`src/rtl/sar_comparador.sv`:
```
// sar_comparador
//   Successive-approximation search controller. Presents a trial value to an
//   external combinational magnitude comparator (X on its "a" side, tentativa
//   on its "b" side), reads back maior/menor/igual and binary-searches
//   MSB-first until X is found.
//
// Ports
//   clk        system clock, rising edge
//   rst_n      synchronous active-low reset
//   start      begin a search; only looked at in OCIOSO and FIM
//   maior      comparator flag: X >  tentativa
//   menor      comparator flag: X <  tentativa
//   igual      comparator flag: X == tentativa
//   tentativa  registered trial value driven to the comparator
//   resultado  found value, valid with pronto, held until the next start
//   ocupado    high while searching (BUSCA / VERIFICA)
//   pronto     one-cycle pulse when a search ends (success or error)
//   erro       inconsistent comparator response; sticky until next start
//
// Handshake: start is a request level, accepted on any edge where the
// controller is in OCIOSO or FIM (ignored while ocupado=1). Completion is
// signalled by the single-cycle pronto pulse; resultado/erro are valid from
// that cycle until the next accepted start. There is no back-pressure.
//
// Debug: the FSM state is held in state_q (type state_t) for checkers.

module sar_comparador #(
  parameter int WIDTH = 8
) (
  input  logic             clk,
  input  logic             rst_n,
  input  logic             start,
  input  logic             maior,
  input  logic             menor,
  input  logic             igual,
  output logic [WIDTH-1:0] tentativa,
  output logic [WIDTH-1:0] resultado,
  output logic             ocupado,
  output logic             pronto,
  output logic             erro
);

  localparam int KW = (WIDTH > 1) ? $clog2(WIDTH) : 1;
  localparam logic [WIDTH-1:0] ONE = WIDTH'(1);
  localparam logic [WIDTH-1:0] MSB = ONE << (WIDTH - 1);
  localparam logic [KW-1:0]    K_TOP = KW'(WIDTH - 1);

  typedef enum logic [1:0] {
    OCIOSO   = 2'd0,
    BUSCA    = 2'd1,
    VERIFICA = 2'd2,
    FIM      = 2'd3
  } state_t;

  state_t           state_q, state_d;
  logic [WIDTH-1:0] tent_q, tent_d;
  logic [WIDTH-1:0] res_q, res_d;
  logic [WIDTH-1:0] acum_q, acum_d;
  logic [KW-1:0]    k_q, k_d;
  logic             erro_q, erro_d;

  logic [1:0]       n_high;
  logic             flags_ok;
  logic [WIDTH-1:0] bit_k;
  logic [WIDTH-1:0] bit_km1;
  logic [WIDTH-1:0] acum_upd;

  // Exactly one flag must be high; anything else is a broken comparator.
  assign n_high   = 2'(maior) + 2'(menor) + 2'(igual);
  assign flags_ok = (n_high == 2'd1);

  assign bit_k    = ONE << k_q;
  assign bit_km1  = ONE << (k_q - KW'(1));
  // X above the trial keeps the bit, X below clears it.
  assign acum_upd = maior ? (acum_q | bit_k) : (acum_q & ~bit_k);

  // State and datapath registers.
  always_ff @(posedge clk) begin
    if (!rst_n) begin
      state_q <= OCIOSO;
      tent_q  <= '0;
      res_q   <= '0;
      acum_q  <= '0;
      k_q     <= '0;
      erro_q  <= 1'b0;
    end else begin
      state_q <= state_d;
      tent_q  <= tent_d;
      res_q   <= res_d;
      acum_q  <= acum_d;
      k_q     <= k_d;
      erro_q  <= erro_d;
    end
  end

  // Next-state and next-datapath logic.
  always_comb begin
    state_d = state_q;
    tent_d  = tent_q;
    res_d   = res_q;
    acum_d  = acum_q;
    k_d     = k_q;
    erro_d  = erro_q;

    case (state_q)
      OCIOSO: begin
        tent_d = '0;
      end

      BUSCA: begin
        if (!flags_ok) begin
          erro_d  = 1'b1;
          res_d   = '0;
          state_d = FIM;
        end else if (igual) begin
          res_d   = tent_q;
          state_d = FIM;
        end else if (k_q != '0) begin
          acum_d = acum_upd;
          k_d    = k_q - KW'(1);
          tent_d = acum_upd | bit_km1;
        end else if (maior) begin
          // X above a trial whose LSB is already set cannot happen.
          erro_d  = 1'b1;
          res_d   = '0;
          state_d = FIM;
        end else begin
          // Every bit resolved with bit 0 clear: confirm acumulado itself.
          tent_d  = acum_q;
          state_d = VERIFICA;
        end
      end

      VERIFICA: begin
        if (flags_ok && igual) begin
          res_d = acum_q;
        end else begin
          erro_d = 1'b1;
          res_d  = '0;
        end
        state_d = FIM;
      end

      FIM: begin
        // tentativa holds through FIM and drops to 0 on the way to OCIOSO.
        tent_d  = '0;
        state_d = OCIOSO;
      end

      default: begin
        state_d = OCIOSO;
      end
    endcase

    // A start seen in FIM launches the next search with no idle cycle.
    if ((state_q == OCIOSO || state_q == FIM) && start) begin
      acum_d  = '0;
      k_d     = K_TOP;
      tent_d  = MSB;
      erro_d  = 1'b0;
      state_d = BUSCA;
    end
  end

  // Outputs.
  always_comb begin
    ocupado   = (state_q == BUSCA) || (state_q == VERIFICA);
    pronto    = (state_q == FIM);
    tentativa = tent_q;
    resultado = res_q;
    erro      = erro_q;
  end

endmodule

```
`config.mk`:
```
export PLATFORM = asap7
export DESIGN_NAME = sar_comparador
export DESIGN_NICKNAME = d
export VERILOG_FILES = /design/src/rtl/sar_comparador.sv
export SDC_FILE = /design/constraint.sdc
export NUM_CORES = 1
export LEC_CHECK = 0
export ABC_CLOCK_PERIOD_IN_PS = 250
export BUFFER_PORTS_ARGS = -buffer_cell BUFx4_ASAP7_75t_R
export CORE_UTILIZATION = 52
export CORNER = TC
export DETAILED_ROUTE_END_ITERATION = 7
export GPL_TIMING_DRIVEN = 0
export PLACE_DENSITY_LB_ADDON = 0.1
export SYNTH_ARGS = -nofsm -noshare
export SYNTH_HDL_FRONTEND = slang
export SYNTH_SLANG_ARGS = --single-unit
```
`constraint.sdc`:
```
# times in ps, capacitances in fF
create_clock -name clk -period 250 [get_ports clk]
set_input_delay 12.5 -clock clk [delete_from_list [all_inputs] [get_ports clk]]
set_output_delay 12.5 -clock clk [all_outputs]
set_load 0.5 [all_outputs]
```
Word-level counts from Yosys, hierarchy flattened
Index checks and enable logic that the tools add are counted.

Register bits: 30. Input bits: 6. Output and inout bits: 19. Word-level logic and storage cells: 91.

Add/subtract/negate cells: 3. Equality and inequality tests: 18. Shift operators: 2. Multiplexer cells: 30. Bitwise operators: 6. Reduce and logical (&&, ||, !) cells: 24.

Operator list (count): $mux 8 (11); $pmux 8 s2 (2); $ne 3x3->1 const B (6); $or 8x8->8 (2); $reduce_and 4->1 (4); $shl 1x3->8 const A (2); $mux 3 (5); $ne 4x4->1 const B (3); $reduce_bool 2->1 (5); $reduce_bool 3->1 (3); $and 8x8->8 (1); $not 8->8 (1); $mux 1 (7); $mux 2 (3); $ne 2x2->1 const B (3); $pmux 2 s3 (1); $ne 5x5->1 const B (1); $reduce_and 5->1 (1); $eq 2x1->1 const B (2); $eq 2x2->1 const B (2); $reduce_and 2->1 (2); $reduce_bool 4->1 (1); $reduce_or 2->1 (2); $reduce_and 3->1 (1); other kinds (9) (12).

Logic depth before layout (Yosys ltp)
Gate-level depths: netlist (run 1).

Depth after elaboration: 10. Gate-level depth with buffers: 8.

Worst setup path after synthesis (run 1)
OpenSTA, ideal clock, no wires.

Path type: reg-to-reg. From: reg state_q[1]. To: reg acum_q[6]. Library setup time: 20.1 ps. Arrival time: 248.3 ps. Data required time: 229.9 ps. Setup slack: -18.5 ps. Cell stages (with the launch flop): 7. Buffers on the path: 1. Period minus slack after synthesis: 268.5 ps. Cell sequence: DFFHQNx1 -> INVx2 -> OR5x1 -> BUFx6f -> OR4x1 -> NAND2x1 -> OA211x2.

Longest elaborated chain between the ends: 4. Elaborated cells on any way between the ends: 7.

RTL lines: from (decl) (RTL line 55) `state_t state_q, state_d;`; from (signal assigned) (RTL line 87) `state_q <= state_d;`; $eq 2x2->1 or $logic_not 2->1 (tied branches) (RTL line 156) `if ((state_q == OCIOSO || state_q == FIM) && start) begin`; $logic_or 1x1->1 (RTL line 156); $logic_and 1x1->1 (RTL line 156); $reduce_or 2->1 (no line); to (signal assigned) (RTL line 90) `acum_q <= acum_d;`; to (decl) (RTL line 58) `logic [WIDTH-1:0] acum_q, acum_d;`.

Parallel ways exist; a longest one is shown, timed or not. A chain may end at the register's enable or synchronous reset.

Final worst setup path (run 1)
From: reg state_q[1]. To: reg k_q[1].

Longest elaborated chain between the ends: 5. Elaborated cells on any way between the ends: 11.

RTL lines: $eq 2x2->1 or $logic_not 2->1 (tied branches) (RTL line 156); $logic_or 1x1->1 (RTL line 156); $logic_and 1x1->1 (RTL line 156); $ne 2x1->1 (no line) or $reduce_bool 2->1 (tied branches); $reduce_and 4->1 (no line); to (signal assigned) (RTL line 91) `k_q <= k_d;`; to (decl) (RTL line 59) `logic [KW-1:0] k_q, k_d;`.

Parallel ways exist; a longest one is shown, timed or not.

==> qor.csv, run 1 <==
stage,metric,value,unit
placement,hpwl dp,376,um
drt,M4 wire len,49,um
drt,1st-iter DRT viols,43,
drt,routed vias,1962,
run_status,status,"complete, but fails checks",
timing,fin crit period,255,ps
yosys,Mapped Nets,210,
power,ratio of total power to cell area,21800,nW/um^2
timing,final worst setup slack,-5.10,ps
drt,Routed WL,530,um
die,Die ar.,80.2,sq um
timing,"Slew Viols, Final",0,
layout,design area,31.2,sq um
critical_path,Critical Path RT,300,ps
placement,Placed Cells,277,
timing,Relative slew margins,68.6,%
critical_path,Worst setup SP type,flip-flop,
clock_tree,CTS Buffer Depth,2,
clock_tree,Clock transition at path regs,34,ps
clock_tree,Sink Count,30,
die,initial core utilization,53.9,%
critical_path,launch point of the worst path,state_q[1]$_SDFFE_PP0P_,
clock_tree,TritonCTS clock tree,done,
placement,GPL Wtd Cong,0.511,
yosys,Post-Syn Area,25.2,sq um
timing,Least-Margin Pin Slew,101,ps
global_routing,Total Routing Usage GR,8.75,%
die,# IOs,25,
global_routing,GRT Residual Overflow,0,
yosys,Synth Warn #,1,
min_path,Hold WC Path Type,input pin to flip-flop,
timing,final setup TNS,-19.4,ps
timing,Final Setup Violations,9,
timing,Hold WS,16.0,ps
drt,DR WL/cell,1.77,um
clock_tree,H-tree depth,2,
layout,area grow syn2layout,23.9,%
drt,residual DRC count,0,
critical_path,Worst R2R Path Depth,7,
clock_tree,Clock Tree Root,BUFx2,
layout,"Core Util, Final",66.8,%
drt,drt via density,6.54,
critical_path,critical path class,flip-flop to flip-flop,
yosys,number of distinct library cells after synthesis,30,
min_path,worst hold path stage count,4,
critical_path,r2r startpoint,state_q[1]$_SDFFE_PP0P_,
run,Max Cap Viol,0,
global_routing,first-pass GRT wire length,855,um
drt,M2 WL,199,um
critical_path,crit path DAT,305,ps
die,Core ar.,46.7,sq um
layout,post-route insts no fill,300,
clock_tree,number of CTS-inserted buffers,5,
global_routing,largest net degree at the start of global routing,11,
die,die width,8.95,um
power,Peak VDD IR,0.00431,V
yosys,Synth Register Bits,30,
layout,share of layout cells above drive strength 1,38.8,%
drt,M3 wire length,262,um
yosys,sequential cell area fraction in the yosys report,34.8,%
critical_path,R2R setup slack,-5,ps
yosys,syn_area_per_cell,0.123,sq um
layout,fillers,250,
timing,FMAX,3.92,GHz
die,height of the die,8.95,um
drt,"antenna viol nets, final",0,
timing,RSZ-0062 raised after global routing,true,
layout,ant diodes,0,
critical_path,endpoint kind of the worst setup timing path,flip-flop,
global_routing,vias in the first global route,1812,
drt,Pre-antenna DRT Iters,4,
power,static leakage power,30.2,nW
timing,final number of hold-violating endpoints,0,
clock_tree,worst skew pair latency,54,ps
timing,Final period util,102,%
run_status,violated checks,negative setup slack,
yosys,Synth Instances,204,
placement,placed inst area,29.0,sq um
die,Core Rows,25,
timing,Fin Clk Skew,5.09,ps
critical_path,crit path to,k_q[1]$_SDFFE_PN0P_,
layout,Final #Nets,255,
critical_path,Crit Reg-Reg Endpoint,k_q[1]$_SDFFE_PN0P_,
critical_path,critical path peak fanout,5,
placement,I/O Buffers,23,
-- cells by family after synthesis --
| kind of cell | share of synthesized area, % |
|---|---|
| flip-flops | 34.8 |
| AND/OR/NAND/NOR | 28.9 |
| XOR/XNOR | 2.61 |
| buffers and inverters | 9.74 |
| AO/OA/AOI/OAI | 24.0 |
-- stage by stage --
stage | setup slack (ps) | power, W
5_1_grt | -10.6 | 0.000699
3_3_place_gp | -32.7 | 0.000510
3_5_place_dp | -37.7 | 0.000513
2_1_floorplan | -18.5 | 0.000456
6_report | -5.10 | 0.000680
4_1_cts | -12.5 | 0.000669
-- layout by cell type (no fill, tap or decap), types with 2 or more instances in the layout --
cell	netlist	layout
DFFHQNx1	30	29
AND2x2	4	4
XNOR2x2	2	2
OA21x2	6	6
AOI211x1	9	9
OA211x2	10	10
OAI21x1	3	3
NOR2x1	7	7
NAND2x1	18	18
OR3x1	10	10
BUFx2	8	15
AND3x1	26	26
AOI21x1	3	3
AO21x1	11	11
BUFx6f	4	4
OR2x2	4	4
AND4x1	4	4
BUFx10	0	2
AO21x2	5	5
INVx1	26	25
BUFx3	1	13
BUFx4	0	23
OR4x1	4	4
-- worst min-delay path by stage --
stage          start                   endpoint  slack [ps]
6_report       rst_n  tentativa[6]$_SDFFE_PP0P_          16
5_1_grt        rst_n  tentativa[6]$_SDFFE_PP0P_          16
4_1_cts        rst_n  tentativa[6]$_SDFFE_PP0P_          16
3_5_place_dp   rst_n    state_q[0]$_SDFFE_PN0P_          59
3_3_place_gp   rst_n    state_q[0]$_SDFFE_PN0P_          59
2_1_floorplan  start    state_q[0]$_SDFFE_PN0P_          49
-- synthesized netlist by cell type --
master | n | area, sq um
AND2x2 | 4 | 0.350
AND2x4 | 1 | 0.146
AND3x1 | 26 | 2.27
AND4x1 | 4 | 0.408
AO21x1 | 11 | 0.962
AO21x2 | 5 | 0.510
AO221x1 | 1 | 0.146
AOI211x1 | 9 | 1.57
AOI21x1 | 3 | 0.350
BUFx2 | 8 | 0.583
BUFx3 | 1 | 0.0875
BUFx6f | 4 | 0.583
DFFHQNx1 | 30 | 8.75
INVx1 | 26 | 1.14
INVx2 | 1 | 0.0583
NAND2x1 | 18 | 1.57
NAND2x2 | 1 | 0.146
NOR2x1 | 7 | 0.612
OA211x2 | 10 | 1.17
OA21x2 | 6 | 0.612
OA31x2 | 1 | 0.219
OAI21x1 | 3 | 0.350
OAI22x1 | 1 | 0.146
OR2x2 | 4 | 0.350
OR3x1 | 10 | 0.875
OR4x1 | 4 | 0.408
OR5x1 | 1 | 0.117
XNOR2x1 | 1 | 0.175
XNOR2x2 | 2 | 0.321
XOR2x2 | 1 | 0.160
-- sequential cells by signal, indices dropped and copies added (netlist names) --
register,count
acum_q,8
resultado,8
tentativa,8
k_q,3
state_q,2
erro,1
-- layer usage --
| metal | part of all wire (%) | GRT usage (%) |
|---|---|---|
| M7 | 0 | 0 |
| M6 | 0 | 0 |
| M5 | 3.6 | 3.52 |
| M4 | 9.2 | 2.62 |
| M3 | 49 | 17.4 |
| M2 | 38 | 19.1 |
-- layout make-up --
class | count | area, sq um | share of cell area [%]
Tap cell | 50 | 1.46 | 4.68
Clock inverter | 1 | 0.0729 | 0.234
Sequential cell | 30 | 8.76 | 28.1
Inverter | 27 | 1.24 | 3.98
Buffer | 12 | 1.15 | 3.70
Clock buffer | 7 | 0.773 | 2.48
Timing Repair Buffer | 39 | 3.76 | 12.1
Multi-Input combinational cell | 134 | 14.0 | 44.8
-- worst max-delay path, cell delays in order, from the launching register on --
cell      delay, ps
DFFHQNx2         74
INVx4            11
OR5x1            49
BUFx6f           25
BUFx3            20
NOR2x1           11
XNOR2x2          37
OA21x2           24
-- power breakdown --
group / leakage, nW / internal, W / switching [W]
Sequential: 6.68 / 0.000175 / 0.0000142
Clock: 1.03 / 0.0000552 / 0.0000538
Combinational: 22.5 / 0.000185 / 0.000197
-- repair_timing --
item | 4_1_cts | 5_1_grt
resized for setup | 7 | 1
pin swaps | 8 | 8
endpoints found under the setup margin | 26 | 25
gates cloned | 2 | 0
setup buffers | 10 | 3
hold buffers | 1 | 0
endpoints found under the hold margin | 3 | 0
Power figures use the tool's default switching activity.
==> run 2, diff against run 1 <==
--- a/config.mk
+++ b/config.mk
@@ -12,6 +12,7 @@
 export DETAILED_ROUTE_END_ITERATION = 7
 export GPL_TIMING_DRIVEN = 0
 export PLACE_DENSITY_LB_ADDON = 0.1
+export SETUP_SLACK_MARGIN = 15.0
 export SYNTH_ARGS = -nofsm -noshare
 export SYNTH_HDL_FRONTEND = slang
 export SYNTH_SLANG_ARGS = --single-unit
==> run 2 against run 1 <==
  * The run still ends with negative setup slack unresolved
  * Wire length down 1.3%
  * Utilization up 1.3 points
  * Count of clock-buffer cells in the layout unchanged
  * Via count up 1.6%
  * Non-clock buffer count up 3
  * Flip-flop and latch count unchanged
  * Hold slack better by 1.4 ps
  * Clock skew down 0.45 ps
  * Design area up 2.0%
  * Die area unchanged
  * Highest routed layer unchanged
==> qor.csv, run 2 (same netlist as run 1, synthesis figures left out) <==
stage,metric,value,unit,change
run_status,status,"complete, but fails checks",,
run_status,violated checks,negative setup slack,,
die,Core ar.,46.7,sq um,unchanged
power,ratio of total power to cell area,22400,nW/um^2,+2.8%
drt,Pre-antenna DRT Iters,4,,unchanged
critical_path,R2R setup slack,-10,ps,-5 ps
die,Die ar.,80.2,sq um,unchanged
placement,GPL Wtd Cong,0.512,,about the same
power,net load switching power,0.000271,W,+2.3%
placement,I/O Buffers,23,,unchanged
min_path,WHS Endpoint,state_q[0]$_SDFFE_PN0P_,,
power,static leakage power,31.2,nW,+3.2%
global_routing,"Most Used Layer, Global Route",M3,,
clock_tree,H-tree depth,2,,unchanged
global_routing,GR Util M3,17.6,%,+0.20 points
drt,M4 wire len,54,um,+10%
run,Max Cap Viol,0,,unchanged
timing,Hold WS,17.4,ps,+1.43 ps
global_routing,largest net degree at the start of global routing,11,,unchanged
timing,"Slew Viols, Final",0,,unchanged
timing,Final period util,104,%,+2.1 points
drt,M3 wire length,264,um,+0.76%
drt,M2 WL,188,um,-5.5%
die,Core Rows,25,,unchanged
drt,DR WL/cell,1.73,um,-2.3%
layout,"most common cell after layout, fill and taps aside",DFFHQNx1,,
critical_path,critical path class,flip-flop to flip-flop,,
die,# IOs,25,,unchanged
drt,Routed WL,523,um,-1.3%
timing,fin crit period,260,ps,+5.34 ps
die,die width,8.95,um,unchanged
clock_tree,CTS Buffer Depth,2,,unchanged
clock_tree,Clock Tree Root,BUFx2,,
power,total chip power,0.000713,W,+4.8%
critical_path,endpoint kind of the worst setup timing path,flip-flop,,
critical_path,"CP delay by family, top",buffers and inverters,,
die,height of the die,8.95,um,unchanged
critical_path,Crit Reg-Reg Endpoint,tentativa[0]$_SDFFE_PP0P_,,
timing,RSZ-0062 raised after global routing,true,,
power,Sw Ratio,38.0,%,-0.94 points
placement,hpwl dp,370,um,-1.6%
min_path,Hold WC Path Type,input pin to flip-flop,,
power,Peak VDD IR,0.00426,V,-1.1%
power,clock share of power,15.1,%,-0.9 points
layout,share of layout cells above drive strength 1,39.9,%,+1.1 points
power,Internal,0.000442,W,+6.4%
clock_tree,Sink Count,30,,unchanged
global_routing,vias in the first global route,1853,,+2.3%
critical_path,crit path DAT,302,ps,-3 ps
timing,Final Setup Violations,20,,+11
global_routing,Total Routing Usage GR,8.28,%,-0.47 points
power,Reg power frac,26.4,%,-1.4 points
layout,most frequent cells in the layout,"30 x DFFHQNx1, 26 x AND3x1, 25 x INVx1",,
critical_path,Worst setup SP type,flip-flop,,
timing,Least-Margin Pin Slew,56.3,ps,-44.3 ps
critical_path,worst path cell trace,BUFx3 > OR5x1 > BUFx6f > AND2x4 > BUFx6f > AOI211x1 > OA21x2,,
min_path,worst hold path stage count,4,,unchanged
critical_path,Critical Path RT,292,ps,-9 ps
drt,routed vias,1994,,+1.6%
critical_path,Worst Path Buf+Inv,3,,unchanged
critical_path,r2r startpoint,state_q[0]$_SDFFE_PN0P_,,
global_routing,GR Util M4,2.62,%,unchanged
layout,ant diodes,0,,unchanged
global_routing,first-pass GRT wire length,825,um,-3.5%
drt,drt via density,6.58,,+0.62%
critical_path,Crit path top cell by count,BUFx6f,,
critical_path,"slowest stage delay, CP",66,ps,-8 ps
layout,area grow syn2layout,26.4,%,
timing,final number of hold-violating endpoints,0,,unchanged
critical_path,"Max stage delay cell, worst path",DFFHQNx1,,
timing,final worst setup slack,-10.4,ps,-5.34 ps
global_routing,routing usage on M2,17.3,%,-1.8 points
die,initial core utilization,53.9,%,unchanged
power,Comb power frac,58.5,%,+2.3 points
drt,residual DRC count,0,,unchanged
timing,Fin Clk Skew,4.64,ps,-0.450 ps
global_routing,GRT Residual Overflow,0,,unchanged
layout,Final #Nets,258,,+1.2%
critical_path,Worst R2R Path Depth,7,,unchanged
clock_tree,worst skew pair latency,51,ps,-3 ps
min_path,HP Start,rst_n,,
critical_path,critical path peak fanout,5,,unchanged
timing,FMAX,3.84,GHz,-2.1%
clock_tree,number of CTS-inserted buffers,5,,unchanged
clock_tree,Clock transition at path regs,30,ps,-4 ps
timing,Relative slew margins,82.4,%,+14 points
clock_tree,TritonCTS clock tree,done,,
drt,"antenna viol nets, final",0,,unchanged
drt,1st-iter DRT viols,44,,+2.3%
[run 2: stage by stage]
stage               setup TNS [ps]  utilization (%)  worst slack (ps)  area [sq um]  cells
finish                        -142             68.1             -10.4          31.8    303
global route                  -273             68.1             -16.7          31.8    303
CTS                          -79.9             67.1             -9.32          31.3    300
detailed placement            -560             62.1             -36.5          29.0    277
global placement              -485             62.1             -32.7          29.0    277
floorplan                     -155                -             -18.5          25.2    204
[run 2: worst max-delay path by stage]
stage	start	to	slack, ps	cells past startpoint
floorplan	state_q[1]$_SDFFE_PP0P_	acum_q[6]$_SDFFE_PP0P_	-18	6
global placement	state_q[1]$_SDFFE_PP0P_	tentativa[0]$_SDFFE_PP0P_	-33	7
detailed placement	state_q[1]$_SDFFE_PP0P_	tentativa[0]$_SDFFE_PP0P_	-37	7
CTS	k_q[0]$_SDFFE_PN0P_	tentativa[0]$_SDFFE_PP0P_	-9	8
global route	state_q[0]$_SDFFE_PN0P_	tentativa[0]$_SDFFE_PP0P_	-17	7
finish	state_q[0]$_SDFFE_PN0P_	tentativa[0]$_SDFFE_PP0P_	-10	7
[run 2: area by class of cell]
class,count,area (sq um)
Tap cell,50,1.46
Fill cell,248,14.9
Sequential cell,30,8.75
Clock inverter,1,0.0729
Multi-Input combinational cell,134,14.1
Inverter,27,1.21
Clock buffer,7,0.773
Timing Repair Buffer,41,4.10
Buffer,13,1.36
[run 2: layer usage]
metal	vias to the layer above	share of wire, %
M1	794	-
M2	1053	36
M3	127	50
M4	20	10
M5	0	2.9
M6	0	0
M7	-	0
[run 2: worst reg2reg max path, stage delays in order, from the launching register on]
cell,delay (ps)
DFFHQNx1,66
BUFx3,27
OR5x1,49
BUFx6f,26
AND2x4,24
BUFx6f,21
AOI211x1,14
OA21x2,24
[run 2: timing repair]
action	CTS	global route
cloned	1	0
gates resized for setup	3	6
setup endpoints to repair	29	28
pin swaps	9	3
hold endpoints to repair	2	0
setup buffers	13	3
hold buffers	1	0
[run 2: power by group through the flow]
stage | clock, W | combinational (W) | sequential [W]
after floorplan | 0 | 0.000260 | 0.000196
after global placement | 0 | 0.000312 | 0.000197
after detailed placement | 0 | 0.000315 | 0.000198
after CTS | 0.000108 | 0.000393 | 0.000188
after global routing | 0.000112 | 0.000430 | 0.000189
final | 0.000108 | 0.000417 | 0.000188
==> run 3, diff against run 2 <==
--- a/config.mk
+++ b/config.mk
@@ -5,14 +5,16 @@
 export SDC_FILE = /design/constraint.sdc
 export NUM_CORES = 1
 export LEC_CHECK = 0
+export ABC_AREA = 1
 export ABC_CLOCK_PERIOD_IN_PS = 250
 export BUFFER_PORTS_ARGS = -buffer_cell BUFx4_ASAP7_75t_R
-export CORE_UTILIZATION = 52
+export CORE_UTILIZATION = 53
 export CORNER = TC
 export DETAILED_ROUTE_END_ITERATION = 7
 export GPL_TIMING_DRIVEN = 0
 export PLACE_DENSITY_LB_ADDON = 0.1
 export SETUP_SLACK_MARGIN = 15.0
+export SKIP_LAST_GASP = 1
 export SYNTH_ARGS = -nofsm -noshare
 export SYNTH_HDL_FRONTEND = slang
 export SYNTH_SLANG_ARGS = --single-unit
==> run 3 against run 2 <==
  * Largest cell class unchanged
  * Highest routed layer unchanged
  * First-iteration DRC count down 57%
  * The flow still finishes with violations (negative setup slack)
  * Synthesized cell count is 25% higher
  * Combinational power down 17%
  * Clock skew shrank 0.42 ps
  * Design area increased by 28%
==> qor.csv, run 3 <==
stage,metric,value,unit,change
run_status,status,"complete, but fails checks",,
run_status,violated checks,negative setup slack,,
layout,share of layout cells above drive strength 1,43.1,%,+3.2 points
global_routing,vias in the first global route,2101,,+13%
critical_path,"CP delay by family, top",buffers and inverters,,
yosys,Synth Warn #,1,,unchanged
global_routing,first-pass GRT wire length,967,um,+17%
placement,GPL Wtd Cong,0.504,,-1.4%
critical_path,"Max stage delay cell, worst path",DFFHQNx1,,
drt,M2 WL,225,um,+20%
yosys,adder-cell share of the synthesized area,0,%,unchanged
yosys,syn_area_per_cell,0.118,sq um,-4.5%
critical_path,endpoint kind of the worst setup timing path,flip-flop,,
placement,I/O Buffers,23,,unchanged
clock_tree,CTS Buffer Depth,2,,unchanged
clock_tree,number of CTS-inserted buffers,5,,unchanged
yosys,Mapped Nets,260,,+24%
yosys,post-synthesis async set-or-reset flop share,0,%,unchanged
critical_path,WP depth,10,,+3
yosys,post-synthesis simple-gate area fraction,35.4,%,+6.5 points
timing,Relative slew margins,79.6,%,-2.9 points
drt,M4 wire len,44,um,-19%
critical_path,Worst Path Buf+Inv,4,,+1
die,height of the die,9.51,um,+6.2%
yosys,"top cells by area, synth","DFFHQNx1 29%, NAND2x1 11%, AOI21x1 10%",,
die,Core ar.,54.3,sq um,+16%
min_path,Hold WC Path Type,input pin to flip-flop,,
die,die width,9.51,um,+6.2%
power,Peak VDD IR,0.00342,V,-20%
timing,fin crit period,251,ps,-9.52 ps
drt,1st-iter DRT viols,19,,-57%
power,ratio of total power to cell area,15400,nW/um^2,-31%
min_path,worst hold path stage count,3,,-1
drt,residual DRC count,0,,unchanged
die,# IOs,25,,unchanged
placement,Placed Cells,331,,+19%
critical_path,worst path cell trace,BUFx3 > AND2x4 > NAND2x2 > NAND2x2 > BUFx3 > BUFx6f > OAI21x1 > BUFx6f > NOR2x1 > NOR2x2,,
layout,"most common cell after layout, fill and taps aside",DFFHQNx1,,
layout,area grow syn2layout,36.3,%,
yosys,XOR/XNOR Fraction of Synth Area,0,%,-2.6 points
yosys,Compound-Gate Fraction of Synth Area,26.0,%,+2.0 points
drt,routed vias,2299,,+15%
yosys,number of distinct library cells after synthesis,21,,-30%
timing,FMAX,3.99,GHz,+3.8%
critical_path,"slowest stage delay, CP",53,ps,-13 ps
yosys,most common cell in the synthesized netlist,NAND2x1,,
power,total chip power,0.000627,W,-12%
yosys,area fraction of the dominant cell type after synthesis,29.2,%,-5.5 points
timing,"Slew Viols, Final",0,,unchanged
clock_tree,H-tree depth,2,,unchanged
critical_path,Worst R2R Path Depth,10,,+3
drt,DR WL/cell,1.57,um,-8.9%
layout,"Core Util, Final",75.0,%,+6.9 points
clock_tree,Clock Tree Root,BUFx2,,
timing,Final period util,100,%,-3.8 points
layout,Final #Nets,330,,+28%
die,Die ar.,90.5,sq um,+13%
clock_tree,TritonCTS clock tree,done,,
yosys,"Top FF cell, synth",DFFHQNx1,,
yosys,sequential cell area fraction in the yosys report,29.2,%,-5.5 points
drt,"antenna viol nets, final",0,,unchanged
yosys,Synth Instances,254,,+25%
die,Core Rows,27,,+8.0%
yosys,Synth area leader,DFFHQNx1,,
placement,hpwl dp,409,um,+11%
timing,final setup TNS,-1.23,ps,+141 ps
critical_path,crit path DAT,291,ps,-11 ps
run,Max Cap Viol,0,,unchanged
global_routing,largest net degree at the start of global routing,11,,unchanged
yosys,main combinational cell family by area after synthesis,simple AND/OR/NAND/NOR gates,,
critical_path,Worst setup SP type,flip-flop,,
power,static leakage power,40.6,nW,+30%
clock_tree,Sink Count,30,,unchanged
drt,drt via density,6.07,,-7.8%
yosys,Post-Syn Area,29.9,sq um,+19%
timing,final number of hold-violating endpoints,0,,unchanged
drt,M3 wire length,310,um,+17%
timing,RSZ-0062 raised after global routing,true,,
timing,final worst setup slack,-0.926,ps,+9.52 ps
layout,ant diodes,0,,unchanged
global_routing,Total Routing Usage GR,8.62,%,+0.34 points
global_routing,GRT Residual Overflow,0,,unchanged
critical_path,critical path peak fanout,8,,+3
yosys,Synth Register Bits,30,,unchanged
layout,post-route insts no fill,379,,+25%
layout,most frequent cells in the layout,"30 x DFFHQNx1, 29 x INVx1, 29 x NAND2x1",,
clock_tree,Clock transition at path regs,31,ps,about the same
timing,Final Setup Violations,2,,-90%
die,initial core utilization,55.1,%,+1.2 points
timing,Fin Clk Skew,4.21,ps,-0.424 ps
critical_path,Critical Path RT,290,ps,-2 ps
drt,Pre-antenna DRT Iters,3,,-1
timing,Least-Margin Pin Slew,65.4,ps,+9.13 ps
drt,Routed WL,596,um,+14%
yosys,Commonest cells post-synth,"38 x NAND2x1, 33 x INVx1, 30 x DFFHQNx1",,
clock_tree,worst skew pair latency,52,ps,about the same
critical_path,critical path class,flip-flop to flip-flop,,
run 3: area by class of cell:
type                            count  area (sq um)
Clock buffer                        8         0.758
Inverter                           37          1.82
Multi-Input combinational cell    176          19.5
Fill cell                         282          13.6
Tap cell                           54          1.57
Buffer                             11          1.52
Sequential cell                    30          8.75
Timing Repair Buffer               63          6.85
run 3: where the power goes:
part           internal, W  switching, W  leakage, nW
combinational     0.000168      0.000177         33.1
clock            0.0000481     0.0000518        0.853
sequential        0.000173    0.00000839         6.68
run 3: path summary, 6_finish.rpt:
kind | slack, ps | end | startpoint
setup reg to reg | -0.9 | tentativa[4]$_SDFFE_PP0P_ | k_q[0]$_SDFFE_PN0P_
hold / removal | 4 | k_q[2]$_SDFFE_PN0P_ | rst_n
setup / recovery | -0.9 | tentativa[4]$_SDFFE_PP0P_ | k_q[0]$_SDFFE_PN0P_
hold reg to reg | 52 | erro$_SDFFE_PP0P_ | erro$_SDFFE_PP0P_
run 3: cell families after synthesis:
| family | count (synthesis) |
|---|---|
| AND/OR/NAND/NOR | 104 |
| flip-flops | 30 |
| buffers and inverters | 48 |
| AO/OA/AOI/OAI | 72 |
run 3: layer usage:
layer  global-route usage (%)  part of all wire, %  vias up
M2                       18.4                   38     1239
M3                       18.3                   52      104
M5                       2.40                  2.7        0
M7                          0                    0        -
M1                          -                    -      940
M6                          0                    0        0
M4                       2.57                  7.4       16
run 3: worst reg2reg max path: stages (launching register included):
cell and delay [ps]:
DFFHQNx1 53, BUFx3 22, AND2x4 21, NAND2x2 14, NAND2x2 15, BUFx3 21
BUFx6f 18, OAI21x1 15, BUFx6f 28, NOR2x1 21, NOR2x2 12
run 3: what timing repair did:
item,CTS,global route
resized for setup,35,13
hold buffers,2,0
endpoints found under the hold margin,1,0
gates cloned,2,0
pin swaps,13,26
endpoints found under the setup margin,31,31
setup buffers,25,11
run 3: through the flow:
step           worst slack, ps  hold WS, ps  area [sq um]
6_report                -0.926         4.32          40.8
5_1_grt                  -8.18         2.79          40.8
4_1_cts                   3.49         5.10          39.1
3_5_place_dp             -48.3         40.4          34.1
3_3_place_gp             -47.1         39.9          34.1
2_1_floorplan            -26.8         37.2          30.2
